File: src/rtl/group_scan_cmd_ctrl.sv
// group_scan_cmd_ctrl
// -------------------
// Scan-side command controller for the group scan memory/register interface.
// A command frame is shifted in serially. scan_update then issues it on the
// static_*_group_mux request bus, and scan_id_group_mux toggles to launch it.
// The request is held until a rising edge of static_ready_group_mux. After
// that the returned read data is latched so that scan_capture can snapshot it
// for scan-out.
//
// Frame layout, LSB first on the wire:
//   {[parity], wen, ren, addr[ADDR_W-1:0], wdata[DATA_W-1:0]}
// Capture word: {[parity], 0..., busy, err[1], err[0], rdata_lat[DATA_W-1:0]}
//
// Optional feature: define SCAN_CMD_PARITY_EN to add an even-parity MSB to the
// frame. The controller checks it on update and generates it on capture.
//
// Ports:
//   clk, rst                  clock, synchronous active-high reset
//   scan_shift, scan_in       serial shift enable / data in (enters the MSB)
//   scan_out                  serial data out (shift register bit 0)
//   scan_capture              load the readback word; clears err after the snapshot
//   scan_update               issue the command held in the shift register
//   static_wen/ren/addr/wdata_group_mux   registered request bus
//   static_rdata_group_mux    returned read data
//   static_ready_group_mux    downstream completion (rising edge is used)
//   scan_id_group_mux         toggles once per issued command
//   busy                      command outstanding (FSM is in WAIT)
//   err                       sticky: [0] illegal/dropped command, [1] timeout
//
// Handshake: a command is outstanding from the cycle after issue until the
// cycle after a 0->1 transition of static_ready_group_mux is seen in WAIT. A
// ready level that is already high when the command issues does not count.
module group_scan_cmd_ctrl #(
  parameter int ADDR_W  = 20,
  parameter int DATA_W  = 32,
  parameter int TIMEOUT = 255
) (
  input  logic              clk,
  input  logic              rst,
  input  logic              scan_shift,
  input  logic              scan_in,
  output logic              scan_out,
  input  logic              scan_capture,
  input  logic              scan_update,
  output logic              static_wen_group_mux,
  output logic              static_ren_group_mux,
  output logic [ADDR_W-1:0] static_addr_group_mux,
  output logic [DATA_W-1:0] static_wdata_group_mux,
  input  logic [DATA_W-1:0] static_rdata_group_mux,
  input  logic              static_ready_group_mux,
  output logic              scan_id_group_mux,
  output logic              busy,
  output logic [1:0]        err
);

  localparam int FRAME_W = 2 + ADDR_W + DATA_W;
`ifdef SCAN_CMD_PARITY_EN
  localparam int SR_W = FRAME_W + 1;
`else
  localparam int SR_W = FRAME_W;
`endif
  localparam int CNT_W = $clog2(TIMEOUT + 1);
  // The counter holds the number of WAIT cycles already spent. The abort fires
  // on the TIMEOUT-th WAIT cycle, so WAIT lasts at most TIMEOUT cycles.
  localparam logic [CNT_W-1:0] CNT_LAST = CNT_W'(TIMEOUT - 1);

  typedef enum logic {IDLE = 1'b0, WAIT = 1'b1} state_t;

  state_t              state_q, state_d;
  logic [SR_W-1:0]     sr_q, sr_d;
  logic                wen_q, wen_d, ren_q, ren_d;
  logic [ADDR_W-1:0]   addr_q, addr_d;
  logic [DATA_W-1:0]   wdata_q, wdata_d;
  logic [DATA_W-1:0]   rdata_lat_q, rdata_lat_d;
  logic                id_q, id_d;
  logic [1:0]          err_q, err_d;
  logic [CNT_W-1:0]    cnt_q, cnt_d;
  logic                prev_ready_q;

  // Frame decode and event qualification.
  logic                f_wen, f_ren, parity_ok;
  logic                upd_issue, upd_err, ready_edge, done, tout;
  logic [SR_W-1:0]     cap_word;

  assign f_wen = sr_q[FRAME_W-1];
  assign f_ren = sr_q[FRAME_W-2];
`ifdef SCAN_CMD_PARITY_EN
  assign parity_ok = ~(^sr_q);
`else
  assign parity_ok = 1'b1;
`endif

  assign ready_edge = static_ready_group_mux & ~prev_ready_q;
  assign upd_issue  = scan_update & (state_q == IDLE) & parity_ok & (f_wen ^ f_ren);
  assign upd_err    = scan_update & ((state_q == WAIT) | ~parity_ok | (f_wen & f_ren));
  assign done       = (state_q == WAIT) & ready_edge;
  // A ready edge in the same cycle as the last WAIT cycle wins over timeout.
  assign tout       = (state_q == WAIT) & ~ready_edge & (cnt_q == CNT_LAST);

  always_comb begin
    cap_word = '0;
    cap_word[DATA_W-1:0] = rdata_lat_q;
    cap_word[DATA_W]     = err_q[0];
    cap_word[DATA_W+1]   = err_q[1];
    cap_word[DATA_W+2]   = busy;
`ifdef SCAN_CMD_PARITY_EN
    cap_word[SR_W-1]     = ^cap_word[FRAME_W-1:0];
`endif
  end

  // FSM: state register.
  always_ff @(posedge clk) begin
    if (rst) state_q <= IDLE;
    else     state_q <= state_d;
  end

  // FSM: next state.
  always_comb begin
    state_d = state_q;
    case (state_q)
      IDLE:    if (upd_issue)   state_d = WAIT;
      WAIT:    if (done | tout) state_d = IDLE;
      default: state_d = IDLE;
    endcase
  end

  // FSM: outputs.
  always_comb begin
    busy = (state_q == WAIT);
  end

  // Datapath next-state.
  always_comb begin
    sr_d        = sr_q;
    wen_d       = wen_q;
    ren_d       = ren_q;
    addr_d      = addr_q;
    wdata_d     = wdata_q;
    rdata_lat_d = rdata_lat_q;
    id_d        = id_q ^ upd_issue;
    cnt_d       = cnt_q;
    // Clear-on-read: the capture word above already holds the old err value.
    err_d       = scan_capture ? 2'b00 : err_q;

    if (scan_capture)    sr_d = cap_word;
    else if (scan_shift) sr_d = {scan_in, sr_q[SR_W-1:1]};

    if (upd_issue) begin
      wen_d   = f_wen;
      ren_d   = f_ren;
      addr_d  = sr_q[DATA_W +: ADDR_W];
      wdata_d = sr_q[DATA_W-1:0];
      cnt_d   = '0;
    end else if (state_q == WAIT) begin
      cnt_d = cnt_q + 1'b1;
    end

    if (done & ren_q) rdata_lat_d = static_rdata_group_mux;
    if (done | tout) begin
      wen_d = 1'b0;
      ren_d = 1'b0;
    end

    if (upd_err) err_d[0] = 1'b1;
    if (tout)    err_d[1] = 1'b1;
  end

  always_ff @(posedge clk) begin
    if (rst) begin
      sr_q         <= '0;
      wen_q        <= 1'b0;
      ren_q        <= 1'b0;
      addr_q       <= '0;
      wdata_q      <= '0;
      rdata_lat_q  <= '0;
      id_q         <= 1'b0;
      err_q        <= 2'b00;
      cnt_q        <= '0;
      prev_ready_q <= 1'b0;
    end else begin
      sr_q         <= sr_d;
      wen_q        <= wen_d;
      ren_q        <= ren_d;
      addr_q       <= addr_d;
      wdata_q      <= wdata_d;
      rdata_lat_q  <= rdata_lat_d;
      id_q         <= id_d;
      err_q        <= err_d;
      cnt_q        <= cnt_d;
      prev_ready_q <= static_ready_group_mux;
    end
  end

  assign scan_out               = sr_q[0];
  assign static_wen_group_mux   = wen_q;
  assign static_ren_group_mux   = ren_q;
  assign static_addr_group_mux  = addr_q;
  assign static_wdata_group_mux = wdata_q;
  assign scan_id_group_mux      = id_q;
  assign err                    = err_q;

endmodule

File: config.mk
export PLATFORM = ihp-sg13g2
export DESIGN_NAME = group_scan_cmd_ctrl
export DESIGN_NICKNAME = d
export VERILOG_FILES = /design/src/rtl/group_scan_cmd_ctrl.sv
export SDC_FILE = /design/constraint.sdc
export NUM_CORES = 1
export LEC_CHECK = 0
export BUFFER_PORTS_ARGS = -buffer_cell sg13g2_buf_2
export CELL_PAD_IN_SITES_DETAIL_PLACEMENT = 1
export CELL_PAD_IN_SITES_GLOBAL_PLACEMENT = 1
export CORE_ASPECT_RATIO = 0.7
export CORE_UTILIZATION = 47
export CTS_CLUSTER_DIAMETER = 200
export CTS_CLUSTER_SIZE = 7
export DETAILED_ROUTE_END_ITERATION = 6
export PLACE_DENSITY_LB_ADDON = 0.08
export SYNTH_ARGS = -nofsm -noshare
export SYNTH_HDL_FRONTEND = slang
export SYNTH_SLANG_ARGS = --single-unit
File: constraint.sdc
create_clock -name clk -period 1.2 [get_ports clk]
set_input_delay 0.24 -clock clk [delete_from_list [all_inputs] [get_ports clk]]
set_output_delay 0.24 -clock clk [all_outputs]
set_load 0.1 [all_outputs]
* Word level (Yosys, flattened, before mapping) *
Cells that the tools add are included.

storage, ports and cells
  flip-flop bits (word level) = 153
  latch bits = 0
  RAM bits = 0
  bits in read-only memories = 0
  input bits = 39
  output and inout port bits = 59
  word-level logic and storage cells = 45
  memories kept = 0

operators by class
  add/subtract/negate cells = 1
  $mul = 0
  divide/modulo/power cells = 0
  order comparisons = 0
  equality and inequality tests = 1
  shift-type cells = 0
  multiplexer cells = 8
  bitwise gates (word level) = 16
  reductions and logical operators = 6

operator list
  kind                                                            number
  35-bit two-way mux                                              2
  1-bit AND                                                       9
  8-bit by 1-bit adder with 8-bit output (second input constant)  1
  8-bit equality test (second input constant)                     1
  2-bit nonzero test                                              3
  2-bit OR reduction                                              3
  1-bit two-way mux                                               4
  1-bit inverter                                                  3
  2-bit two-way mux                                               1
  1-bit bitwise OR                                                2
  1-bit case mux with 2 select lines                              1
  1-bit XOR                                                       2

* Depth between registers and ports, before layout *
Gate-level depths: netlist of the first run.

  word-level depth = 8
  gate-level depth with buffers = 7
  gate-level depth less buffers = 3

* Worst setup path after synthesis of the first run *
OpenSTA, ideal clock, no wires.

  kind = reg2reg
  start point = register state_q, in the netlist busy
  end point = register addr_q[0], in the netlist static_addr_group_mux[0]
  setup time = 0.127 ns
  data arrival time = 1.133 ns
  required time = 1.073 ns
  setup slack = -0.060 ns
  cell stages (with the launch flop) = 8
  buffers on the path = 4
  path through = dfrbpq_1 > buf_8 > nor2b_1 > buf_2 > a21o_2 > buf_16 > buf_16 > o21ai_1

on the way
  word-level cells in the longest chain between the ends = 3

RTL lines
  element                 line  RTL
  from (decl)             69    state_t state_q, state_d;
  from (signal assigned)  114   else state_q <= state_d;
  1-bit inverter          --
  1-bit AND (2 in a row)  94    assign upd_issue = scan_update & (state_q == IDLE) & parity_ok & (f_wen ^ f_ren);
  to (signal assigned)    184   addr_q <= addr_d;
  to (decl)               72    logic [ADDR_W-1:0] addr_q, addr_d;

Every way passes these cells.
A chain may end at the register's enable or synchronous reset.

* Final worst setup path of the first run *
  start point = register ren_q, in the netlist static_ren_group_mux
  end point = output port static_ren_group_mux

RTL lines
  element                 line  RTL
  from (decl)             71    logic wen_q, wen_d, ren_q, ren_d;
  from (signal assigned)  183   ren_q <= ren_d;
  to (decl)               46    output logic static_ren_group_mux,

No word-level cell between the ends.

==> results of run 1 <==
-- how the worst max path moves through the flow --
stage                     slack (ns)  depth (start not counted)                        end            startpoint
final                            0.1                          1       static_ren_group_mux  static_ren_group_mux
after global routing            0.02                          6  static_wdata_group_mux[7]              sr_q[53]
after CTS                       0.06                          1       static_ren_group_mux  static_ren_group_mux
after detailed placement       0.006                          6  static_wdata_group_mux[7]           scan_update
after global placement          0.07                          6  static_addr_group_mux[15]           scan_update
after floorplan                 0.08                          5            rdata_lat_q[10]  static_ren_group_mux
-- state kept, by name, summed over array words and instances, names as in the netlist, 2 cells and up --
register,count
static_wdata_group_mux,32
static_addr_group_mux,20
cnt_q,8
err,2
sr_q,54
rdata_lat_q,32
-- cell families after synthesis --
kind of cell / Yosys count / share of synthesized area (%)
and+or+nand+nor: 226 / 15.2
muxes: 35 / 4.70
DFF: 153 / 55.5
xor gates and xnor gates: 5 / 0.537
other: 1 / 0.0537
AOI/OAI and AO/OA: 190 / 13.0
buffers and inverters: 135 / 11.1
-- power by group --
group | internal [mW] | switching [mW] | total (mW)
clock | 3.97 | 1.75 | 5.72
sequential | 6.92 | 0.00537 | 6.93
combinational | 0.190 | 0.313 | 0.504
total | 11.1 | 2.07 | 13.1
-- what timing repair did --
action,CTS,global route
gates resized for setup,0,1
setup endpoints to repair,0,5
hold endpoints to repair,0,0
-- layout make-up --
class	instances	share of cell area, %
Clock buffer	49	8.78
Clock inverter	7	0.222
Inverter	58	1.84
Multi-Input combinational cell	456	26.4
Sequential cell	153	43.8
Tie cell	153	6.48
Timing Repair Buffer	216	12.5
-- metal layers --
layer   GRT usage, %  up-vias  routed length (um)
Metal1             -     3250                   -
Metal2          23.4     2821               15800
Metal3          15.0       88               12700
Metal4        0.0106        2                 491
Metal5             0        -                   2
-- synth_stat cells (2+ instances only) --
cell type	instances	area, um^2
dfrbpq_1	153	7500
a21oi_1	94	853
nand2_1	94	682
o21ai_1	89	807
nand4_1	87	947
inv_1	58	316
mux2_1	35	635
buf_2	34	308
nand2b_1	20	181
buf_1	15	109
buf_8	12	283
buf_16	8	363
buf_4	8	116
nor2_1	7	50.8
nand3_1	6	54.4
a21o_1	4	50.8
or3_1	4	50.8
xor2_1	4	58.1
nor2b_1	3	27.2
nand3b_1	2	25.4
nor4_1	2	21.8
==> results by group, run 1 <==
Setup path
  – RR Endpoint: static_wdata_group_mux[14]
  – Crit path max-delay cell type: buf_2
  – Worst setup path class: reg -> out
  – Reg2reg path depth: 6
  – Worst Path Required: 0.96 ns
  – Worst path max stage delay: roughly 0.25 ns
  – Worst reg2reg path startpoint: sr_q[53]
  – Crit start category: flop
  – Worst-path cell chain: buf_2
  – CP delay by family, top: buffers and inverters
  – Worst Path Arrival: about 0.86 ns
  – WP buf/inv: 1
  – Crit-path max FO: 5
  – CP Capture Type: output pin
  – Reg2reg setup slack: between 0.1 and 0.15 ns

Logic synthesis
  – Sequential area share after synthesis: 55.5%
  – Synth unique cells: 27
  – Yosys warns: 1
  – Avg Cell Area, Syn: around 18 um^2
  – Synthesized area: between 0.01 and 0.015 mm^2
  – Ys flop type: dfrbpq_1
  – Cells after synthesis: about 750
  – Synthesized flop and latch total: roughly 150

Clock network
  – CTS tree: built
  – H-tree depth: 5
  – Root buf cell: buf_8
  – Worst-Skew Late Latency: around 0.37 ns
  – Hold_buf cts: 0
  – Clock sink count: 153
  – Post-CTS Setup Bufs: 0
  – Num CTS Buffers: a little under 50
  – CTS Buffer Depth: 3
  – Clk pin slew, worst setup/hold paths: ~0.030 ns

Timing
  – Worst setup margin: just under 0.1 ns
  – Final setup violation count: 0
  – Max-fanout violation count: 1
  – Final Slew Violations: 0
  – Hold slack: about 0.042 ns
  – Worst slew margin relative to its limit: around nine tenths
  – Final hold viol count: 0
  – Final period utilization: between 90% and 100%
  – Slew @ Worst Pin: about 0.29 ns
  – Final TNS setup: 0 ns
  – RSZ-0062 raised after global routing: no
  – Max Freq: approximately 900 MHz
  – Worst-case clock skew: 0.00627 ns
  – Min Clock Period, post-route: 1.10 ns

Global routing
  – Vias in the first global route: around 6800
  – Gr ovfl total: 0
  – Total global-route track usage: 9.35%
  – Initial antenna violation count: 0
  – Largest net degree at the start of global routing: 17
  – First-pass GRT wire length: 46.3 mm

Die
  – Initial Util: a little under half
  – Die width: 238 um
  – Rows: 37
  – Die area: about 0.042 mm^2
  – I/O pin cnt: between 90 and 100
  – # Taps: 0
  – Core area: around 0.028 mm^2
  – Die H: around 180 um

Place
  – Routability cong.: roughly 0.51
  – Input/output buffers: 97
  – Pre-CTS setup slack: roughly 0.0057 ns
  – Placed Cells: 1036
  – Detail Placement HPWL: about 22 mm
  – Area after DPL: between 0.015 and 0.02 mm^2

Routing
  – DRT iter0 DRCs: 330
  – Routed len/inst: 26.5 um
  – DRC viols: 0
  – Vias per std cell: around 5.6
  – Drt pass-1 iters: 4
  – WL final: roughly 29 mm
  – Final ANT Viol Nets: 0
  – Routed vias: 6161

Finish
  – Diode count: 0
  – Final core utilization: about three fifths
  – Post-layout net count: between 1000 and 1500
  – Sequential Area: about 0.0075 mm^2
  – Multi-input gate area: between 0.004 and 0.005 mm^2
  – Non-Filler Instances: between 1000 and 1500
  – Most common cell after layout, fill and taps aside: tiehi
  – Commonest cells after routing, fill and taps aside: 153 x tiehi, 152 x dfrbpq_1, 124 x buf_2, 94 x nand2_1, 94 x a21oi_1
  – Fill cell count: between 1500 and 2000
  – Ratio of cells with drive above 1 in the final layout: roughly 18%
  – Final instance area: 0.0171 mm^2
  – Area Growth Syn to Fin: 26.7%

Run
  – Maxcap violations: 0

Pwr
  – Max VDD drop: about 9 mV
  – Pwr/cell area: between 700 and 800 mW/mm^2
  – Static leakage: between 600 and 700 nW
  – Design Power: 13.1 mW

Min path
  – Hold Path Origin: rst
  – Hold path cells: 2
  – Min-Delay Endpoint: rdata_lat_q[11]
  – Worst hold path class: in -> reg

Run status
  – Failing checks: fanout limit
  – Status: finished with violations
(Power assumes the default switching activity.)
==> run 2: changes to the inputs <==
--- a/config.mk
+++ b/config.mk
@@ -9,7 +9,8 @@
 export CELL_PAD_IN_SITES_DETAIL_PLACEMENT = 1
 export CELL_PAD_IN_SITES_GLOBAL_PLACEMENT = 1
 export CORE_ASPECT_RATIO = 0.7
-export CORE_UTILIZATION = 47
+export CORE_MARGIN = 22
+export CORE_UTILIZATION = 50
 export CTS_CLUSTER_DIAMETER = 200
 export CTS_CLUSTER_SIZE = 7
 export DETAILED_ROUTE_END_ITERATION = 6
==> constraint.sdc (replaced) <==
create_clock -name clk -period 1.4 [get_ports clk]
set_input_delay 0.28 -clock clk [delete_from_list [all_inputs] [get_ports clk]]
set_output_delay 0.28 -clock clk [all_outputs]
set_load 0.1 [all_outputs]
==> results by group, run 2 (synthesis gave the netlist of run 1 again) <==
Finish
  – Post-layout net count: 1118 (-0.71%)
  – Largest register by flop count: sr_q
  – Non-Filler Instances: 1084 (-0.73%)
  – Commonest cells after routing, fill and taps aside: 153 x dfrbpq_1, 153 x tiehi, 115 x buf_2, 94 x nand2_1, 94 x a21oi_1
  – Diode count: 0 (unchanged)
  – Ratio of cells with drive above 1 in the final layout: 16.0% (-2.1 points)
  – Area Growth Syn to Fin: 24.5%
  – Max reg flops: 54 (unchanged)

Die
  – Die area: 0.0437 mm^2 (+3.9%)
  – Die width: 240 um (+1.2%)
  – Die H: 182 um (+2.6%)
  – I/O pin cnt: 98 (unchanged)
  – Core area: 0.0267 mm^2 (-5.5%)
  – Initial Util: 50.6% (+2.8 points)
  – # Taps: 0 (unchanged)
  – Rows: 36 (-2.7%)

Setup path
  – WP buf/inv: 2 (+1)
  – Reg2reg path depth: 6 (unchanged)
  – Worst setup path class: reg -> out
  – Crit path max-delay cell type: buf_2
  – Crit. path cell count: 2 (+1)
  – Crit start category: flop
  – Worst Path Arrival: 1.05 ns (+0.19 ns)
  – RR Endpoint: static_wdata_group_mux[5]
  – Worst reg2reg path startpoint: sr_q[52]
  – CP delay by family, top: buffers and inverters
  – CP Capture Type: output pin
  – Worst-path cell chain: buf_1, buf_2
  – Reg2reg setup slack: 0.10 ns (about the same)
  – Worst path max stage delay: 0.27 ns (+0.02 ns)
  – Worst Path Required: 1.12 ns (+0.16 ns)
  – Crit-path max FO: 7 (+2)

Min path
  – Hold path cells: 2 (unchanged)
  – Worst hold path class: in -> reg
  – Hold Path Origin: static_ready_group_mux
  – Min-Delay Endpoint: prev_ready_q

Timing
  – Worst-case clock skew: 0.0162 ns (+0.00992 ns)
  – Max Freq: 752 MHz
  – Final Slew Violations: 0 (unchanged)
  – Final TNS setup: 0 ns (unchanged)
  – Final setup violation count: 0 (unchanged)
  – Worst slew margin relative to its limit: 85.2% (-3.4 points)
  – Slew @ Worst Pin: 0.371 ns (+0.0855 ns)
  – Max-fanout violation count: 1 (unchanged)
  – Final period utilization: a little over nine tenths
  – Min Clock Period, post-route: 1.33 ns
  – RSZ-0062 raised after global routing: no
  – Final hold viol count: 0 (unchanged)
  – Worst setup margin: 0.0704 ns (-0.0279 ns)

Global routing
  – First-pass GRT wire length: 47.3 mm (+2.1%)
  – Total global-route track usage: 9.30% (-0.048 points)
  – Initial antenna violation count: 0 (unchanged)
  – Vias in the first global route: 6688 (-1.8%)
  – Gr ovfl total: 0 (unchanged)
  – Largest net degree at the start of global routing: 17 (unchanged)

Run status
  – Failing checks: fanout limit
  – Status: finished with violations

Clock network
  – Clk pin slew, worst setup/hold paths: 0.02 ns (about the same)
  – Num CTS Buffers: 49 (unchanged)
  – Root buf cell: buf_8
  – Clock sink count: 153 (unchanged)
  – CTS Buffer Depth: 3 (unchanged)
  – H-tree depth: 5 (unchanged)
  – Post-CTS Setup Bufs: 0 (unchanged)
  – Hold_buf cts: 0 (unchanged)
  – CTS tree: built
  – Worst-Skew Late Latency: 0.38 ns (about the same)
  – # resized after CTS: 0 (unchanged)

Place
  – Input/output buffers: 97 (unchanged)
  – Placed Cells: 1028 (-0.77%)
  – Pre-CTS setup slack: 0.00699 ns (+0.00132 ns)
  – Routability cong.: 0.542 (+5.5%)
  – Detail Placement HPWL: 22.8 mm (+2.0%)

Routing
  – Vias per std cell: 5.72 (+1.3%)
  – DR WL Metal3: 12.5 mm (-1.3%)
  – Drt pass-1 iters: 5 (+1)
  – Final ANT Viol Nets: 0 (unchanged)
  – DRC viols: 0 (unchanged)
  – Wl on Metal2: 17.4 mm (+11%)
  – WL final: 30.4 mm (+5.1%)
  – Metal4 wire len: 473 um (-3.7%)
  – Routed vias: 6196 (+0.57%)
  – DRT iter0 DRCs: 279 (-15%)
  – Routed len/inst: 28.1 um (+5.9%)

Run
  – Maxcap violations: 0 (unchanged)

Pwr
  – Static leakage: 601 nW (-14%)
  – Pwr/cell area: 668 mW/mm^2 (-13%)
  – Max VDD drop: 19.9 mV (+120%)
run 2: cell count changes in the layout (fill, tap and decap cells not counted):
cell / change
buf_2: -9
buf_4: -3
buf_8: -10
buf_1: +15
dfrbpq_2: -1
buf_16: -1
dfrbpq_1: +1
run 2: power by group:
group          total [mW]  internal, mW  switching, mW
Clock                4.91          3.40           1.51
Combinational       0.397         0.131          0.266
Sequential           5.94          5.93        0.00570
Total                11.2          9.46           1.78
run 2: worst max path at each step:
stage | to | from
2_1_floorplan | static_addr_group_mux[0] | busy
3_3_place_gp | static_addr_group_mux[15] | scan_update
3_5_place_dp | static_wdata_group_mux[23] | rst
4_1_cts | busy | busy
5_1_grt | static_addr_group_mux[14] | sr_q[52]
6_report | busy | busy
run 2: per-layer routing:
layer,track usage (%),vias to the layer above,part of all wire [%]
Metal4,0.150,4,1.6
Metal1,-,3222,-
Metal3,14.1,92,41
Metal2,24.1,2878,57
Metal5,0,-,0.030
run 2: cell type report:
class | instances | area [um^2]
Timing Repair Buffer | 208 | 1850
Sequential cell | 153 | 7500
Tie cell | 153 | 1110
Clock buffer | 49 | 1500
Clock inverter | 7 | 38.1
Fill cell | 1755 | 9890
Inverter | 58 | 316
Multi-Input combinational cell | 456 | 4510
run 2: worst reg2reg max path, stage by stage (launching register included):
cell	delay [ns]
dfrbpq_1	0.25
xor2_1	0.21
buf_8	0.13
buf_1	0.13
buf_1	0.19
nand4_1	0.17
o21ai_1	0.09
run 2: through the flow:
stage	hold WS (ns)	util (%)	area, um^2	power, mW
finish	0.0804	63.0	16800	11.2
global route	0.0382	63.0	16800	11.5
CTS	0.0576	63.0	16800	11.3
detailed placement	0.292	57.2	15300	6.37
global placement	0.285	57.2	15300	6.35
floorplan	0.270	-	14600	6.29
==> run 3: changes to the inputs <==
--- a/config.mk
+++ b/config.mk
@@ -8,12 +8,12 @@
 export BUFFER_PORTS_ARGS = -buffer_cell sg13g2_buf_2
 export CELL_PAD_IN_SITES_DETAIL_PLACEMENT = 1
 export CELL_PAD_IN_SITES_GLOBAL_PLACEMENT = 1
-export CORE_ASPECT_RATIO = 0.7
 export CORE_MARGIN = 22
 export CORE_UTILIZATION = 50
 export CTS_CLUSTER_DIAMETER = 200
 export CTS_CLUSTER_SIZE = 7
 export DETAILED_ROUTE_END_ITERATION = 6
+export MAX_ROUTING_LAYER = Metal4
 export PLACE_DENSITY_LB_ADDON = 0.08
 export SYNTH_ARGS = -nofsm -noshare
 export SYNTH_HDL_FRONTEND = slang
==> results by group, run 3 (synthesis gave the netlist of run 1 again) <==
Global routing
  – Vias in the first global route: 6546 (-2.1%)
  – Largest net degree at the start of global routing: 17 (unchanged)
  – Total global-route track usage: 12.9% (+3.5 points)
  – Initial antenna violation count: 0 (unchanged)
  – First-pass GRT wire length: 46.0 mm (-2.8%)
  – Gr ovfl total: 0 (unchanged)

Finish
  – Area Growth Syn to Fin: 24.3%
  – Post-layout net count: 1116 (-0.18%)
  – Max reg flops: 54 (unchanged)
  – Fill cell count: 1738 (-0.97%)
  – Final core utilization: 62.9% (about the same)
  – Ratio of cells with drive above 1 in the final layout: 16.1% (+0.12 points)
  – Commonest cells after routing, fill and taps aside: 153 x dfrbpq_1, 153 x tiehi, 115 x buf_2, 94 x nand2_1, 94 x a21oi_1
  – Largest register by flop count: sr_q
  – Diode count: 0 (unchanged)

Die
  – Initial Util: 50.6% (+0.062 points)
  – Rows: 43 (+19%)
  – Die H: 208 um (+15%)
  – Core area: 0.0267 mm^2 (-0.12%)
  – I/O pin cnt: 98 (unchanged)
  – Die area: 0.0434 mm^2 (-0.52%)
  – # Taps: 0 (unchanged)
  – Die width: 208 um (-13%)

Clock network
  – Hold_buf cts: 0 (unchanged)
  – Root buf cell: buf_8
  – Worst-Skew Late Latency: 0.37 ns (about the same)
  – Post-CTS Setup Bufs: 0 (unchanged)
  – CTS Buffer Depth: 3 (unchanged)
  – Clock sink count: 153 (unchanged)
  – CTS tree: built
  – # resized after CTS: 2 (+2)
  – Clk pin slew, worst setup/hold paths: 0.03 ns (about the same)
  – Num CTS Buffers: 49 (unchanged)
  – H-tree depth: 5 (unchanged)

Timing
  – Final setup violation count: 0 (unchanged)
  – Final hold viol count: 0 (unchanged)
  – Worst slew margin relative to its limit: 86.8% (+1.6 points)
  – Slew @ Worst Pin: 0.332 ns (-0.0398 ns)
  – Worst setup margin: 0.0840 ns (+0.0136 ns)
  – Final TNS setup: 0 ns (unchanged)
  – Min Clock Period, post-route: 1.32 ns (-0.0136 ns)
  – Max-fanout violation count: 1 (unchanged)
  – RSZ-0062 raised after global routing: no
  – Final period utilization: 94.0% (-0.97 points)
  – Worst-case clock skew: 0.00430 ns (-0.0119 ns)
  – Max Freq: 760 MHz (+1.0%)
  – Final Slew Violations: 0 (unchanged)

Setup path
  – Worst-path cell chain: buf_2, buf_1, buf_8
  – Crit start category: flop
  – Worst Path Required: 1.12 ns (about the same)
  – Crit-path max FO: 8 (+1)
  – Worst path max stage delay: 0.22 ns (-0.05 ns)
  – CP delay by family, top: buffers and inverters
  – CP Capture Type: output pin
  – WP buf/inv: 3 (+1)
  – Worst Path Arrival: 1.04 ns (about the same)
  – Crit path max-delay cell type: dfrbpq_1
  – Reg2reg setup slack: 0.15 ns (+0.05 ns)
  – Worst setup path class: reg -> out

Run status
  – Status: finished with violations
  – Failing checks: fanout limit

Pwr
  – Sequential power share: 52.9% (about the same)
  – Pwr/cell area: 669 mW/mm^2 (about the same)
  – Int Pwr: 9.46 mW (about the same)
  – Clock Power Share: 43.7% (about the same)
  – Sw frac: 15.8% (-0.060 points)
  – Combinational power share: 3.5% (about the same)
  – Static leakage: 604 nW (+0.54%)
  – Switching power: 1.77 mW (-0.54%)
  – Max VDD drop: 17.0 mV (-15%)

Place
  – Input/output buffers: 97 (unchanged)
  – Detail Placement HPWL: 22.5 mm (-1.2%)
  – Pre-CTS setup slack: 0.0132 ns (+0.00619 ns)
  – Routability cong.: 0.618 (+14%)

Min path
  – Worst hold path class: in -> reg

Routing
  – DRT iter0 DRCs: 340 (+22%)
  – Final ANT Viol Nets: 0 (unchanged)
  – DRC viols: 0 (unchanged)
  – Routed len/inst: 27.5 um (-2.0%)
  – Drt pass-1 iters: 4 (-1)
  – WL final: 29.8 mm (-2.2%)
  – Routed vias: 6195 (-0.016%)
  – Vias per std cell: 5.73 (+0.17%)

Run
  – Maxcap violations: 0 (unchanged)
-- run 3: power by group through the flow --
stage                     sequential [mW]  combinational [mW]  clock (mW)
after CTS                            5.94               0.377        4.95
final                                5.94               0.388        4.90
after global routing                 5.93               0.428        5.15
after detailed placement             5.99               0.372           0
after floorplan                      6.00               0.299           0
after global placement               5.99               0.362           0
-- run 3: layout make-up --
type | count | area [um^2] | area share (%)
clock buffers | 49 | 1500 | 8.96
flip-flops and latches | 153 | 7500 | 44.6
tie cells | 153 | 1110 | 6.61
repair buffers | 206 | 1810 | 10.8
multi-input cells | 456 | 4510 | 26.9
inverters | 58 | 316 | 1.88
clock inverters | 7 | 38.1 | 0.227
-- run 3: worst register-to-register path, stage by stage (launching register included) --
cell and delay (ns):
dfrbpq_1 0.24, xor2_1 0.22, buf_1 0.24, buf_1 0.19
nand4_1 0.17, o21ai_1 0.06
-- run 3: through the flow --
| step | power (mW) | cells | instance area, um^2 | hold WS, ns |
|---|---|---|---|---|
| 2_1_floorplan | 6.29 | 897 | 14600 | 0.270 |
| 3_3_place_gp | 6.35 | 1026 | 15200 | 0.280 |
| 3_5_place_dp | 6.36 | 1026 | 15200 | 0.288 |
| 4_1_cts | 11.3 | 1082 | 16800 | 0.0724 |
| 5_1_grt | 11.5 | 1082 | 16800 | 0.0716 |
| 6_report | 11.2 | 1082 | 16800 | 0.0866 |
-- run 3: layer usage --
layer / up-vias / track usage (%) / wire length [um]
Metal5: - / - / 0
Metal4: 0 / 0 / 747
Metal1: 3221 / - / -
Metal2: 2862 / 25.4 / 17400
Metal3: 112 / 13.1 / 11600
-- run 3: worst paths after layout --
check                                             from                       end  depth (start not counted)
worst max-delay path                              busy                      busy                          3
worst min-delay path            static_ready_group_mux              prev_ready_q                          2
worst max register to register                sr_q[52]  static_addr_group_mux[8]                          5
worst min register to register         rdata_lat_q[11]                  sr_q[11]                          2
